`config.mk`:
```
export PLATFORM = ihp-sg13g2
export DESIGN_NAME = clock_replacement_state
export DESIGN_NICKNAME = d
export VERILOG_FILES = /design/src/rtl/clock_replacement_state_pkg.sv /design/src/rtl/clock_replacement_state_policy.sv /design/src/rtl/clock_replacement_state.sv
export SDC_FILE = /design/constraint.sdc
export NUM_CORES = 1
export LEC_CHECK = 0
export ABC_AREA = 0
export BUFFER_PORTS_ARGS = -buffer_cell sg13g2_buf_2
export CAP_MARGIN = 20
export CORE_ASPECT_RATIO = 1.5
export CORE_UTILIZATION = 55
export CTS_CLUSTER_DIAMETER = 120
export CTS_CLUSTER_SIZE = 7
export DETAILED_ROUTE_END_ITERATION = 8
export PLACE_DENSITY = 0.88
export SETUP_SLACK_MARGIN = 0.3
export SLEW_MARGIN = 20
export SYNTH_ARGS = -nofsm -noshare
export SYNTH_HDL_FRONTEND = slang
export SYNTH_SLANG_ARGS = --single-unit
```
`constraint.sdc`:
```
create_clock -name i_clk -period 1.5 [get_ports i_clk]
set_clock_uncertainty 0.1 [all_clocks]
set_input_delay 0.15 -clock i_clk [delete_from_list [all_inputs] [get_ports i_clk]]
set_output_delay 0.15 -clock i_clk [all_outputs]
set_load 0.02 [all_outputs]
```
`src/rtl/clock_replacement_state_pkg.sv`:
```
// Shared cache package: replacement FSM states, hand reset value
// and the one-hot rotate used to advance the clock hand.
package clock_replacement_state_pkg;

    typedef enum logic [0:0] {
        ST_IDLE    = 1'b0,
        ST_PENDING = 1'b1
    } crs_state_e;

    localparam int MAX_WAYS = 64;

    // Hand points at way 0 out of reset.
    localparam logic [MAX_WAYS-1:0] HAND_RST = MAX_WAYS'(1);

    function automatic logic [MAX_WAYS-1:0] rotl1(
        input logic [MAX_WAYS-1:0] m,
        input int                  w
    );
        logic [MAX_WAYS-1:0] wmask;
        logic [MAX_WAYS-1:0] r;
        if (w >= MAX_WAYS)
            wmask = '1;
        else
            wmask = (MAX_WAYS'(1) << w) - MAX_WAYS'(1);
        r = (m << 1) | (m >> (w - 1));
        return r & wmask;
    endfunction

endpackage

```
`src/rtl/clock_replacement_state_policy.sv`:
```
// CLOCK replacement policy: sweep from the hand, clearing used ways,
// and pick the first unused way (the hand way if all are used).
module ClockReplacement #(
    parameter int ASSOCITIVITY = 2
) (
    input  logic [ASSOCITIVITY-1:0] i_hand,
    input  logic [ASSOCITIVITY-1:0] i_use,
    output logic [ASSOCITIVITY-1:0] o_victim_mask,
    output logic [ASSOCITIVITY-1:0] o_use_if_evict
);

    localparam int IW = (ASSOCITIVITY > 1) ? $clog2(ASSOCITIVITY) : 1;

    logic [IW-1:0]           w_hidx;
    logic [IW-1:0]           w_idx;
    logic                    w_found;
    logic [ASSOCITIVITY-1:0] w_victim;
    logic [ASSOCITIVITY-1:0] w_uie;

    always_comb begin
        w_hidx   = '0;
        w_idx    = '0;
        w_found  = 1'b0;
        w_victim = '0;
        w_uie    = i_use;
        for (int i = 0; i < ASSOCITIVITY; i++) begin
            if (i_hand[i])
                w_hidx = IW'(i);
        end
        for (int k = 0; k < ASSOCITIVITY; k++) begin
            w_idx = IW'((int'(w_hidx) + k) % ASSOCITIVITY);
            if (!w_found) begin
                if (!i_use[w_idx]) begin
                    w_found         = 1'b1;
                    w_victim[w_idx] = 1'b1;
                end else begin
                    w_uie[w_idx] = 1'b0;
                end
            end
        end
        // Full sweep: every use bit already cleared, hand way is evicted.
        if (!w_found)
            w_victim[w_hidx] = 1'b1;
    end

    assign o_victim_mask  = w_victim;
    assign o_use_if_evict = w_uie;

endmodule

```
`src/rtl/clock_replacement_state.sv`:
```
// Per-set CLOCK hand/use storage with a one-deep victim request FSM;
// hits set use bits, fill commit advances the hand and applies the sweep.
module clock_replacement_state
    import clock_replacement_state_pkg::*;
#(
    parameter  int ASSOCITIVITY = 2,
    parameter  int NUM_SETS     = 16,
    localparam int SET_W        = (NUM_SETS > 1) ? $clog2(NUM_SETS) : 1
) (
    input  logic                    i_clk,
    input  logic                    i_rst,
    input  logic                    i_hit_valid,
    input  logic [SET_W-1:0]        i_hit_set,
    input  logic [ASSOCITIVITY-1:0] i_hit_way_mask,
    input  logic                    i_victim_req,
    input  logic [SET_W-1:0]        i_victim_set,
    output logic                    o_victim_ready,
    output logic                    o_victim_valid,
    output logic [ASSOCITIVITY-1:0] o_victim_mask,
    input  logic                    i_fill_commit,
    input  logic                    i_victim_cancel
);

    localparam logic [ASSOCITIVITY-1:0] HAND0 = HAND_RST[ASSOCITIVITY-1:0];

    crs_state_e              r_state;
    logic [ASSOCITIVITY-1:0] r_hand [NUM_SETS];
    logic [ASSOCITIVITY-1:0] r_use  [NUM_SETS];
    logic [ASSOCITIVITY-1:0] r_vmask;
    logic [ASSOCITIVITY-1:0] r_clear;
    logic [SET_W-1:0]        r_vset;

    logic                    w_hit_ok;
    logic                    w_vset_ok;
    logic                    w_accept;
    logic                    w_commit;
    logic [ASSOCITIVITY-1:0] w_rd_hand;
    logic [ASSOCITIVITY-1:0] w_rd_use;
    logic [ASSOCITIVITY-1:0] w_pol_victim;
    logic [ASSOCITIVITY-1:0] w_pol_uie;
    logic [MAX_WAYS-1:0]     w_rot;
    logic [ASSOCITIVITY-1:0] w_next_hand;
    logic [ASSOCITIVITY-1:0] w_nhand [NUM_SETS];
    logic [ASSOCITIVITY-1:0] w_nuse  [NUM_SETS];

    // Indices beyond NUM_SETS only exist for non-power-of-two set counts.
    assign w_hit_ok  = i_hit_valid &&
                       ({1'b0, i_hit_set} < (SET_W+1)'(NUM_SETS));
    assign w_vset_ok = {1'b0, i_victim_set} < (SET_W+1)'(NUM_SETS);

    assign w_accept = (r_state == ST_IDLE) && i_victim_req && w_vset_ok;
    assign w_commit = (r_state == ST_PENDING) && i_fill_commit;

    always_comb begin
        w_rd_hand = HAND0;
        w_rd_use  = '0;
        if (w_vset_ok) begin
            w_rd_hand = r_hand[i_victim_set];
            w_rd_use  = r_use[i_victim_set];
            if (w_hit_ok && (i_hit_set == i_victim_set))
                w_rd_use = w_rd_use | i_hit_way_mask;
        end
    end

    ClockReplacement #(
        .ASSOCITIVITY(ASSOCITIVITY)
    ) u_policy (
        .i_hand        (w_rd_hand),
        .i_use         (w_rd_use),
        .o_victim_mask (w_pol_victim),
        .o_use_if_evict(w_pol_uie)
    );

    assign w_rot       = rotl1(MAX_WAYS'(r_vmask), ASSOCITIVITY);
    assign w_next_hand = w_rot[ASSOCITIVITY-1:0];

    // Commit clears first, then a same-cycle hit is OR'd back in.
    always_comb begin
        for (int s = 0; s < NUM_SETS; s++) begin
            w_nhand[s] = r_hand[s];
            w_nuse[s]  = r_use[s];
            if (w_commit && (r_vset == SET_W'(s))) begin
                w_nhand[s] = w_next_hand;
                w_nuse[s]  = (r_use[s] & ~r_clear) | r_vmask;
            end
            if (w_hit_ok && (i_hit_set == SET_W'(s)))
                w_nuse[s] = w_nuse[s] | i_hit_way_mask;
        end
    end

    always_ff @(posedge i_clk or posedge i_rst) begin
        if (i_rst) begin
            for (int s = 0; s < NUM_SETS; s++) begin
                r_hand[s] <= HAND0;
                r_use[s]  <= '0;
            end
        end else begin
            for (int s = 0; s < NUM_SETS; s++) begin
                r_hand[s] <= w_nhand[s];
                r_use[s]  <= w_nuse[s];
            end
        end
    end

    always_ff @(posedge i_clk or posedge i_rst) begin
        if (i_rst) begin
            r_state <= ST_IDLE;
            r_vmask <= '0;
            r_clear <= '0;
            r_vset  <= '0;
        end else begin
            unique case (r_state)
                ST_IDLE: begin
                    if (w_accept) begin
                        r_state <= ST_PENDING;
                        r_vmask <= w_pol_victim;
                        r_vset  <= i_victim_set;
                        r_clear <= w_rd_use & ~w_pol_uie;
                    end
                end
                ST_PENDING: begin
                    if (i_fill_commit || i_victim_cancel) begin
                        r_state <= ST_IDLE;
                        r_vmask <= '0;
                        r_clear <= '0;
                    end
                end
                default: r_state <= ST_IDLE;
            endcase
        end
    end

    assign o_victim_ready = (r_state == ST_IDLE);
    assign o_victim_valid = (r_state == ST_PENDING);
    assign o_victim_mask  = r_vmask;

endmodule

```
==> flow_metrics.py, run 1 <==
metrics = {
    "run_status": {
        "outcome": "complete, but fails checks",
        "failing_checks": "fanout limit",
    },
    "critical_path": {
        "r2r-start": "o_victim_valid$_DFF_PP0_",
        "timing.critical_path.arrival_ns": 1.31,
        "critical_path.endpoint_type": "register",
        "launch_point_of_the_worst_path": "o_victim_valid$_DFF_PP0_",
        "setup.worst_path.class": "register to register",
        "required_ns": 1.61,
        "largest_fanout_on_the_critical_path": 7,
        "critPathLaunchType": "register",
    },
    "timing": {
        "post-route-period-util_pct": 80.2,
        "setup_viol": 0,
        "layout_min_cycle_time_ns": 1.20,
        "final.setup.worst_slack_ns": 0.298,
        "drv_fanout": 1,
        "setup_total_negative_slack_ns": 0,
        "max_slew.worst_pin.slew_ns": 0.416,
        "number_of_pins_exceeding_their_max_slew_limit_in_the_final_report": 0,
        "maxClockFrequency_ghz": 0.832,
        "rsz0062_at_grt": "true",
        "max-slew-margin-rel_pct": 83.4,
        "report.final.hold_viol_count": 0,
    },
    "grt": {
        "grt.overflow.total": 0,
        "antenna_found_initial": 0,
        "grt_util_overall_pct": 9.49,
        "grt_pass1_wl_um": 19400,
        "largest_net_degree_at_the_start_of_global_routing": 17,
        "grt_pass1_vias": 2779,
    },
    "clocking": {
        "number_of_buffers_added_by_the_clock_tree_synthesis_step": 17,
        "level_count_of_the_clock_h_tree": 4,
        "tritoncts": "done",
        "clock_tree.root_cell": "sg13g2_buf_4",
        "cts_sinks": 57,
        "clock_pin_slew_worst_setup_and_hold_paths_ns": 0.03,
        "clk_path_buf_depth": 2,
        "worstSkewPairLatency_ns": 0.33,
    },
    "synth": {
        "library_cell_occupying_the_most_area_in_the_post_synthesis_netlist": "sg13g2_dfrbpq_1",
        "synth_xor_area_share_pct": 1.00,
        "simple_logic_cell_fraction_of_the_synthesized_area_pct": 19.4,
        "ys.flop_type": "sg13g2_dfrbpq_1",
        "ys.warnings.count": 1,
        "sequential_to_total_area_share_from_yosys_stat_pct": 48.3,
        "synth_top_cell_area_share_pct": 48.3,
        "synth_commonest_cells": "62 x sg13g2_nand2_1, 57 x sg13g2_dfrbpq_1, 32 x sg13g2_a22oi_1",
        "netlist-cell-type-count": 30,
        "yosysMostFrequentCell": "sg13g2_nand2_1",
        "synth-seq-cells": 57,
        "dominant_combinational_cell_family_by_area_after_synthesis": "simple AND/OR/NAND/NOR gates",
        "synth_compound_gate_area_share_pct": 9.70,
        "post_synth_instance_area_mm2": 0.00579,
        "syn-mean-instance-area_um2": 17.6,
        "synth.top_cells.by_area": "sg13g2_dfrbpq_1 48%, sg13g2_mux4_1 8.6%, sg13g2_nand2_1 7.8%",
        "synth_instances": 328,
        "postSynthNetCount": 344,
        "synth.area.mux_share_pct": 15.1,
    },
    "routing": {
        "drt_drc_violations_left": 0,
        "route.metal4.wl_um": 1480,
        "wl_um": 12900,
        "drt_first_iter_violations": 276,
        "final_antenna_net_count": 0,
        "detailroute.wirelength.metal3_um": 4940,
        "detailroute.via_count": 2851,
        "wl_per_cell_um": 31.3,
        "drt_pre_antenna_iters": 4,
        "uppermost_routed_layer": "Metal4",
        "via_per_inst": 6.94,
        "metal2_routed_length_um": 6450,
    },
    "hold_path": {
        "worst_hold_startpoint": "i_victim_req",
        "min-delay-path-class": "input port to register",
    },
    "placed_design": {
        "dpl.hpwl_um": 8970,
        "place_worst_setup_slack_ns": 0.127,
        "dpl-instance-area_mm2": 0.00606,
        "place_congestion": 0.505,
        "post-place-cells": 368,
        "buffer_ports.inserted": 19,
    },
    "die": {
        "starting_density_of_the_core_pct": 57.6,
        "placement_rows": 32,
        "chipWidth_um": 119,
        "die_h_um": 161,
        "floorplan.io_pins": 20,
        "placeableCoreArea_mm2": 0.0100,
        "taps": 0,
        "floorplan.die_area_mm2": 0.0191,
    },
    "pwr": {
        "ir_worst_vdd_mv": 3.99,
        "p_leak_nw": 253,
        "design_power_total_mw": 5.08,
        "power.density_mw_per_mm2": 740,
    },
    "cells_and_area": {
        "final_cell_count_no_fill": 411,
        "post_route_cells_drive_above_1_share_pct": 22.6,
        "layout-area-overhead-vs-synth_pct": 18.7,
        "antenna-diode-count": 0,
        "layout.cell_area.non_filler_mm2": 0.00687,
        "finalNetCount": 422,
    },
    "job": {
        "timing.max_cap.violations": 0,
    },
}
-- cells by family after synthesis --
group,Yosys count
buffers and inverters,45
AOI/OAI and AO/OA,54
and+or+nand+nor,134
muxes,34
DFF,57
xor gates and xnor gates,4
-- what timing repair did --
action | 4_1_cts | 5_1_grt
hold endpoints to repair | 1 | 0
resized for setup | 17 | 28
hold buffers | 2 | 0
setup buffers | 9 | 8
endpoints found under the setup margin | 50 | 50
pin swaps | 7 | 12
-- power by group --
| group | internal (mW) | switching [mW] | total (mW) |
|---|---|---|---|
| Combinational | 0.442 | 0.453 | 0.895 |
| Clock | 0.816 | 0.461 | 1.28 |
| Sequential | 2.67 | 0.244 | 2.91 |
-- cells in the final DEF (no fill, tap or decap), types with 2 or more instances in the layout --
master / instances
sg13g2_buf_8: 21
sg13g2_inv_1: 30
sg13g2_and2_1: 6
sg13g2_buf_1: 37
sg13g2_nor2_2: 6
sg13g2_a21oi_1: 11
sg13g2_nand2_1: 59
sg13g2_mux2_1: 21
sg13g2_nand2_2: 3
sg13g2_inv_2: 2
sg13g2_o21ai_1: 3
sg13g2_xor2_1: 3
sg13g2_a22oi_1: 32
sg13g2_dlygate4sd3_1: 2
sg13g2_nor3_2: 4
sg13g2_nand3b_1: 2
sg13g2_a21oi_2: 6
sg13g2_nor2b_1: 7
sg13g2_nand2b_2: 2
sg13g2_nand3_1: 4
sg13g2_or3_1: 2
sg13g2_nand2b_1: 16
sg13g2_buf_4: 6
sg13g2_nand4_1: 3
sg13g2_and3_1: 3
sg13g2_buf_2: 29
sg13g2_dfrbpq_1: 45
sg13g2_nor3_1: 5
sg13g2_nor2_1: 10
sg13g2_dfrbpq_2: 12
sg13g2_mux4_1: 13
-- sequential cells by signal, indices dropped and copies added, names as in the netlist --
name            count
o_victim_mask       2
o_victim_valid      1
r_clear             2
r_hand             16
r_use              32
r_vset              4
-- path summary, 6_finish.rpt --
path	end	slack, ns	cells past startpoint
hold / removal	r_clear[0]$_DFFE_PP0P_	0.04	4
max in group asynchronous	r_use[5]$_DFF_PP0_	0.87	4
hold reg to reg	r_use[0]$_DFF_PP0_	0.18	2
min in group asynchronous	r_hand[9]$_DFFE_PP0P_	0.12	3
setup reg to reg	r_hand[11]$_DFFE_PP0P_	0.30	7
setup / recovery	r_hand[11]$_DFFE_PP0P_	0.30	7
-- critical path, stage by stage (launching register included) --
cell and delay [ns]:
sg13g2_dfrbpq_2 0.23, sg13g2_inv_4 0.04, sg13g2_nor3_2 0.14, sg13g2_nand2_2 0.14, sg13g2_buf_8 0.11, sg13g2_nor2_2 0.07, sg13g2_buf_8 0.10, sg13g2_mux2_1 0.15
-- stage by stage --
stage / hold WS [ns] / utilization, %
3_5_place_dp: 0.177 / 60.3
5_1_grt: 0.0280 / 68.4
6_report: 0.0399 / 68.4
3_3_place_gp: 0.172 / 60.3
2_1_floorplan: 0.160 / -
4_1_cts: 0.0348 / 66.4
-- per-layer routing --
layer   vias to the layer above  GRT usage, %
Metal1                     1357             -
Metal2                     1309          26.5
Metal3                      185          12.6
Metal4                        0         0.561
Metal5                        -             0
-- final cells by class --
class | count | area (um2)
Inverter | 26 | 151
Sequential cell | 57 | 2810
Clock inverter | 7 | 38.1
Fill cell | 437 | 3180
Multi-Input combinational cell | 226 | 2720
Timing Repair Buffer | 78 | 755
Clock buffer | 17 | 392
Note: power is estimated with default switching activity, not from simulation.
==> run 2: changes to the inputs <==
--- a/config.mk
+++ b/config.mk
@@ -5,7 +5,7 @@
 export SDC_FILE = /design/constraint.sdc
 export NUM_CORES = 1
 export LEC_CHECK = 0
-export ABC_AREA = 0
+export ABC_AREA = 1
 export BUFFER_PORTS_ARGS = -buffer_cell sg13g2_buf_2
 export CAP_MARGIN = 20
 export CORE_ASPECT_RATIO = 1.5
==> constraint.sdc (replaced) <==
create_clock -name i_clk -period 1.1 [get_ports i_clk]
set_clock_uncertainty 0.1 [all_clocks]
set_input_delay 0.11 -clock i_clk [delete_from_list [all_inputs] [get_ports i_clk]]
set_output_delay 0.11 -clock i_clk [all_outputs]
set_load 0.02 [all_outputs]
==> flow_metrics.py, run 2 <==
metrics = {
    "run_status": {
        "outcome": "complete, but fails checks",
        "failing_checks": "hold timing, fanout limit, setup timing",
    },
    "cells_and_area": {
        "finalNetCount": 602,
        "layout.cells.most_common": "sg13g2_nand3_1",
        "layout.cell_area.non_filler_mm2": 0.00803,
        "post_route_cells_drive_above_1_share_pct": 29.3,
        "area.sequential_mm2": 0.00282,
        "largestRegisters": "r_use (32), r_hand (16), r_vset (4)",
        "filler_cell_count": 411,
        "largest-register": "r_use",
        "multi_input_comb_area_mm2": 0.00290,
        "layout_common_cells": "105 x sg13g2_nand3_1, 64 x sg13g2_buf_1, 56 x sg13g2_o21ai_1, 56 x sg13g2_nand2_1, 53 x sg13g2_inv_1",
        "layout-area-overhead-vs-synth_pct": 30.1,
        "postLayoutCoreUtil_pct": 74.9,
        "antenna-diode-count": 0,
        "flip_flop_count_of_the_largest_register_all_copies_and_words_added": 32,
        "final_cell_count_no_fill": 591,
    },
    "timing": {
        "worst_hold_slack_ns": -0.0654,
        "number_of_pins_exceeding_their_max_slew_limit_in_the_final_report": 0,
        "drv_fanout": 1,
        "layout_min_cycle_time_ns": 1.25,
        "final.setup.worst_slack_ns": -0.152,
        "setup_viol": 30,
        "rsz0062_at_grt": "true",
        "post-route-period-util_pct": 114,
        "maxClockFrequency_ghz": 0.798,
        "report.final.hold_viol_count": 2,
        "max-slew-margin-rel_pct": 88.4,
        "max_slew.worst_pin.slew_ns": 0.290,
    },
    "critical_path": {
        "largest_fanout_on_the_critical_path": 3,
        "worst_r2r_endpoint": "o_victim_mask[0]$_DFFE_PP0P_",
        "setup.worst_path.class": "register to register",
        "r2r_slack_ns": -0.15,
        "r2r_cells": 10,
        "required_ns": 1.21,
        "critPathLaunchType": "register",
        "timing.critical_path.arrival_ns": 1.37,
        "critical_path.endpoint_type": "register",
        "launch_point_of_the_worst_path": "r_use[23]$_DFF_PP0_",
        "r2r-start": "r_use[23]$_DFF_PP0_",
        "worstSetupEndpoint": "o_victim_mask[0]$_DFFE_PP0P_",
    },
    "die": {
        "floorplan.io_pins": 20,
        "placeableCoreArea_mm2": 0.0107,
        "floorplan.die_area_mm2": 0.0200,
        "taps": 0,
        "placement_rows": 33,
        "die_h_um": 165,
        "starting_density_of_the_core_pct": 57.6,
        "chipWidth_um": 121,
    },
    "clocking": {
        "number_of_buffers_added_by_the_clock_tree_synthesis_step": 17,
        "clock_tree.root_cell": "sg13g2_buf_4",
        "worstSkewPairLatency_ns": 0.34,
        "cts_sinks": 57,
        "level_count_of_the_clock_h_tree": 4,
        "clk_path_buf_depth": 2,
        "tritoncts": "done",
        "clock_pin_slew_worst_setup_and_hold_paths_ns": 0.04,
    },
    "synth": {
        "sequential_to_total_area_share_from_yosys_stat_pct": 45.3,
        "synth.area.mux_share_pct": 0,
        "ys.flop_type": "sg13g2_dfrbpq_1",
        "synth-seq-cells": 57,
        "simple_logic_cell_fraction_of_the_synthesized_area_pct": 33.6,
        "ys.warnings.count": 1,
        "post_synth_instance_area_mm2": 0.00617,
        "netlist-cell-type-count": 23,
        "synth_commonest_cells": "105 x sg13g2_nand2_1, 105 x sg13g2_nand3_1, 71 x sg13g2_inv_1",
        "syn-mean-instance-area_um2": 13.3,
        "synth_xor_area_share_pct": 0.235,
        "postSynthNetCount": 481,
        "synth_top_cell_area_share_pct": 45.3,
        "synth_compound_gate_area_share_pct": 9.41,
        "library_cell_occupying_the_most_area_in_the_post_synthesis_netlist": "sg13g2_dfrbpq_1",
        "synth_instances": 465,
        "synth.top_cells.by_area": "sg13g2_dfrbpq_1 45%, sg13g2_nand3_1 15%, sg13g2_nand2_1 12%",
        "dominant_combinational_cell_family_by_area_after_synthesis": "simple AND/OR/NAND/NOR gates",
    },
    "routing": {
        "wl_um": 18600,
        "final_antenna_net_count": 0,
        "detailroute.via_count": 4322,
        "drt_pre_antenna_iters": 4,
        "wl_per_cell_um": 31.5,
        "drt_drc_violations_left": 0,
        "drt_first_iter_violations": 656,
        "via_per_inst": 7.31,
    },
    "pwr": {
        "fraction_of_power_consumed_by_the_clock_network_pct": 23.8,
        "power.share.switching_pct": 26.4,
        "intPower_mw": 5.59,
        "power.density_mw_per_mm2": 946,
        "design_power_total_mw": 7.60,
        "p_seq_share_pct": 54.2,
        "ir_worst_vdd_mv": 10.7,
        "p_leak_nw": 247,
        "comb_power_share_pct": 21.9,
        "power.switching_mw": 2.01,
    },
    "placed_design": {
        "dpl-instance-area_mm2": 0.00664,
        "buffer_ports.inserted": 19,
        "place_congestion": 0.554,
        "dpl.hpwl_um": 10700,
        "post-place-cells": 530,
    },
    "grt": {
        "grt.overflow.total": 0,
        "antenna_found_initial": 0,
        "largest_net_degree_at_the_start_of_global_routing": 17,
        "grt_pass1_wl_um": 23900,
        "grt_pass1_vias": 3607,
        "grt_util_overall_pct": 11.2,
    },
    "job": {
        "timing.max_cap.violations": 0,
    },
    "hold_path": {
        "min-delay-path-class": "input port to register",
    },
}
run 2: cell count changes after synthesis, moves of 13 or more:
cell,delta
sg13g2_inv_1,+45
sg13g2_o21ai_1,+53
sg13g2_mux4_1,-13
sg13g2_mux2_1,-21
sg13g2_nand3_1,+101
sg13g2_nand2_1,+43
sg13g2_a22oi_1,-32
run 2: per-layer routing:
metal | up-vias | routed length [um] | GRT usage, %
Metal4 | 30 | 4020 | 2.51
Metal1 | 1800 | - | -
Metal5 | - | 111 | 0
Metal2 | 1944 | 8300 | 30.5
Metal3 | 548 | 6160 | 13.8
run 2: worst min-delay path by stage:
stage | start | end | slack (ns) | depth (start not counted)
after global placement | r_clear[1]$_DFFE_PP0P_ | r_clear[1]$_DFFE_PP0P_ | 0.18 | 2
after detailed placement | r_clear[1]$_DFFE_PP0P_ | r_clear[1]$_DFFE_PP0P_ | 0.19 | 2
after floorplan | i_victim_set[3] | r_vset[3]$_DFFE_PP0P_ | 0.11 | 2
after global routing | i_victim_cancel | o_victim_valid$_DFF_PP0_ | -0.09 | 3
final | i_victim_cancel | o_victim_valid$_DFF_PP0_ | -0.07 | 3
after CTS | i_victim_cancel | o_victim_valid$_DFF_PP0_ | -0.11 | 3
run 2: metrics by stage:
step / TNS (ns) / setup slack [ns]
2_1_floorplan: 0 / 0.116
3_3_place_gp: -0.384 / -0.114
3_5_place_dp: -0.642 / -0.147
4_1_cts: 0 / 0.0593
5_1_grt: -3.50 / -0.242
6_report: -1.32 / -0.152
run 2: what timing repair did:
item / 4_1_cts / 5_1_grt
endpoints found under the hold margin: 18 / 3
hold buffers: 4 / 1
setup buffers: 17 / 15
gates resized for setup: 87 / 52
pin swaps: 18 / 19
endpoints found under the setup margin: 59 / 61
run 2: layout make-up:
| cell class | instances | share of cell area, % |
|---|---|---|
| Clock buffer | 17 | 4.88 |
| Clock inverter | 7 | 0.475 |
| Inverter | 73 | 6.24 |
| Multi-Input combinational cell | 316 | 36.1 |
| Sequential cell | 57 | 35.1 |
| Timing Repair Buffer | 121 | 17.2 |
run 2: cells by family after synthesis:
family | count (synthesis)
buffers and inverters | 92
AO/OA/AOI/OAI | 64
XOR/XNOR | 1
flip-flops | 57
AND/OR/NAND/NOR | 251
run 2: power groups by stage:
stage          sequential (mW)  clock [mW]  combinational [mW]
5_1_grt                   4.16        1.90                1.78
2_1_floorplan             3.96           0               0.831
4_1_cts                   4.07        1.76                1.37
3_5_place_dp              4.07           0                1.18
3_3_place_gp              4.04           0                1.13
6_report                  4.12        1.81                1.67
run 2: critical path: stages (launching register included):
cell and delay (ns):
sg13g2_dfrbpq_1 0.20, sg13g2_inv_1 0.06, sg13g2_a21oi_1 0.10, sg13g2_nand2_1 0.09, sg13g2_nand3_1 0.05, sg13g2_nand3_1 0.12
sg13g2_nand3_1 0.11, sg13g2_nand2_1 0.07, sg13g2_nand2_1 0.05, sg13g2_nand3_1 0.10, sg13g2_nand2_1 0.08
==> run 3: changes to the inputs <==
--- a/config.mk
+++ b/config.mk
@@ -6,13 +6,14 @@
 export NUM_CORES = 1
 export LEC_CHECK = 0
 export ABC_AREA = 1
-export BUFFER_PORTS_ARGS = -buffer_cell sg13g2_buf_2
+export BUFFER_PORTS_ARGS = -buffer_cell sg13g2_buf_1
 export CAP_MARGIN = 20
 export CORE_ASPECT_RATIO = 1.5
 export CORE_UTILIZATION = 55
 export CTS_CLUSTER_DIAMETER = 120
 export CTS_CLUSTER_SIZE = 7
 export DETAILED_ROUTE_END_ITERATION = 8
+export GPL_ROUTABILITY_DRIVEN = 0
 export PLACE_DENSITY = 0.88
 export SETUP_SLACK_MARGIN = 0.3
 export SLEW_MARGIN = 20
==> flow_metrics.py, run 3 (synthesis gave the netlist of run 2 again) <==
metrics = {
    "pwr": {
        "power.switching_mw": 1.84,
        "ir_worst_vdd_mv": 8.98,
        "design_power_total_mw": 7.39,
        "p_leak_nw": 247,
        "intPower_mw": 5.55,
        "fraction_of_power_consumed_by_the_clock_network_pct": 23.6,
        "power.share.switching_pct": 24.9,
        "power.density_mw_per_mm2": 938,
        "p_seq_share_pct": 55.5,
        "comb_power_share_pct": 20.9,
    },
    "cells_and_area": {
        "post_route_cells_drive_above_1_share_pct": 24.6,
        "final_cell_count_no_fill": 581,
        "filler_cell_count": 445,
        "antenna-diode-count": 0,
        "postLayoutCoreUtil_pct": 73.5,
        "layout-area-overhead-vs-synth_pct": 27.8,
        "layout_common_cells": "105 x sg13g2_nand3_1, 66 x sg13g2_nand2_1, 65 x sg13g2_buf_1, 56 x sg13g2_o21ai_1, 54 x sg13g2_inv_1",
        "flip_flop_count_of_the_largest_register_all_copies_and_words_added": 32,
        "largestRegisters": "r_use (32), r_hand (16), r_vset (4)",
        "finalNetCount": 592,
        "layout.cells.most_common": "sg13g2_nand3_1",
        "largest-register": "r_use",
    },
    "hold_path": {
        "min-delay-path-class": "input port to register",
        "worst_hold_startpoint": "i_victim_cancel",
    },
    "clocking": {
        "tritoncts": "done",
        "clk_path_buf_depth": 2,
        "clock_tree.root_cell": "sg13g2_buf_4",
        "level_count_of_the_clock_h_tree": 4,
        "cts_sinks": 57,
        "clock_pin_slew_worst_setup_and_hold_paths_ns": 0.04,
        "number_of_buffers_added_by_the_clock_tree_synthesis_step": 17,
        "worstSkewPairLatency_ns": 0.34,
    },
    "grt": {
        "grt_pass1_wl_um": 23800,
        "grt.overflow.total": 0,
        "grt_util_overall_pct": 11.0,
        "largest_net_degree_at_the_start_of_global_routing": 17,
        "antenna_found_initial": 0,
        "grt_pass1_vias": 3582,
    },
    "timing": {
        "final.setup.worst_slack_ns": -0.206,
        "number_of_pins_exceeding_their_max_slew_limit_in_the_final_report": 0,
        "layout_min_cycle_time_ns": 1.31,
        "post-route-period-util_pct": 119,
        "max-slew-margin-rel_pct": 87.2,
        "setup_total_negative_slack_ns": -1.26,
        "worst_hold_slack_ns": -0.0279,
        "report.final.hold_viol_count": 2,
        "setup_viol": 22,
        "max_slew.worst_pin.slew_ns": 0.321,
        "rsz0062_at_grt": "true",
        "maxClockFrequency_ghz": 0.766,
        "drv_fanout": 1,
    },
    "critical_path": {
        "critPathLaunchType": "register",
        "critical_path.endpoint_type": "register",
        "r2r-start": "r_use[9]$_DFF_PP0_",
        "timing.critical_path.arrival_ns": 1.42,
        "required_ns": 1.22,
        "largest_fanout_on_the_critical_path": 2,
        "launch_point_of_the_worst_path": "r_use[9]$_DFF_PP0_",
        "setup.worst_path.class": "register to register",
    },
    "routing": {
        "wl_um": 16700,
        "via_per_inst": 6.98,
        "final_antenna_net_count": 0,
        "drt_pre_antenna_iters": 5,
        "drt_first_iter_violations": 570,
        "drt_drc_violations_left": 0,
        "wl_per_cell_um": 28.8,
        "detailroute.via_count": 4057,
    },
    "run_status": {
        "outcome": "complete, but fails checks",
        "failing_checks": "hold timing, fanout limit, setup timing",
    },
    "die": {
        "chipWidth_um": 121,
        "starting_density_of_the_core_pct": 57.6,
        "floorplan.io_pins": 20,
        "floorplan.die_area_mm2": 0.0200,
        "taps": 0,
        "die_h_um": 165,
        "placeableCoreArea_mm2": 0.0107,
        "placement_rows": 33,
    },
    "job": {
        "timing.max_cap.violations": 0,
    },
    "placed_design": {
        "dpl.hpwl_um": 10600,
        "buffer_ports.inserted": 19,
        "post-place-cells": 534,
    },
}
==> run 3: power by group through the flow <==
| stage | Sequential (mW) | Clock [mW] | Combinational, mW |
|---|---|---|---|
| after global placement | 4.07 | 0 | 1.11 |
| after CTS | 4.08 | 1.74 | 1.35 |
| after detailed placement | 4.08 | 0 | 1.16 |
| final | 4.10 | 1.74 | 1.55 |
| after global routing | 4.15 | 1.86 | 1.69 |
| after floorplan | 3.96 | 0 | 0.831 |
==> run 3: path summary, 6_finish.rpt <==
kind / to / slack (ns) / cells past startpoint
worst max-delay path: o_victim_mask[1]$_DFFE_PP0P_ / -0.21 / 10
worst min register to register: r_hand[29]$_DFFE_PP0P_ / 0.21 / 2
worst min-delay path: o_victim_valid$_DFF_PP0_ / -0.03 / 3
min in group asynchronous: r_use[0]$_DFF_PP0_ / 0.07 / 4
worst max register to register: o_victim_mask[1]$_DFFE_PP0P_ / -0.21 / 10
max in group asynchronous: r_use[16]$_DFF_PP0_ / 0.31 / 5
==> run 3: area by class of cell <==
type                    instances  area [um2]  area share [%]
clock buffers                  17         392            4.97
clock inverters                 7        38.1           0.483
inverters                      73         492            6.24
multi-input cells             316        2860            36.3
flip-flops and latches         57        2810            35.6
repair buffers                111        1290            16.4
==> run 3: stage by stage <==
step | instance area, um2 | worst slack (ns)
after floorplan | 6180 | 0.116
after global placement | 6660 | -0.135
after detailed placement | 6660 | -0.173
after CTS | 7620 | 0.0258
after global routing | 7880 | -0.222
final | 7880 | -0.206
==> run 3: critical path, stage by stage (launching register included) <==
cell	delay (ns)
sg13g2_dfrbpq_1	0.21
sg13g2_inv_1	0.05
sg13g2_a21oi_1	0.11
sg13g2_nand2_1	0.10
sg13g2_nand3_1	0.10
sg13g2_nand3_1	0.17
sg13g2_nand3_1	0.09
sg13g2_buf_1	0.10
sg13g2_nand2_1	0.05
sg13g2_nand3_1	0.05
sg13g2_nand2_1	0.06
==> run 3: layer usage <==
layer	routed length, um	global-route usage [%]	vias up
Metal1	-	-	1788
Metal2	7610	30.4	1788
Metal4	3390	1.53	27
Metal5	84	0	-
Metal3	5640	14.1	454
==> run 3: repair_timing <==
action / CTS / global route
setup buffers: 10 / 7
pin swaps: 16 / 16
setup endpoints to repair: 61 / 61
hold buffers: 5 / 1
resized for setup: 92 / 31
endpoints found under the hold margin: 9 / 5
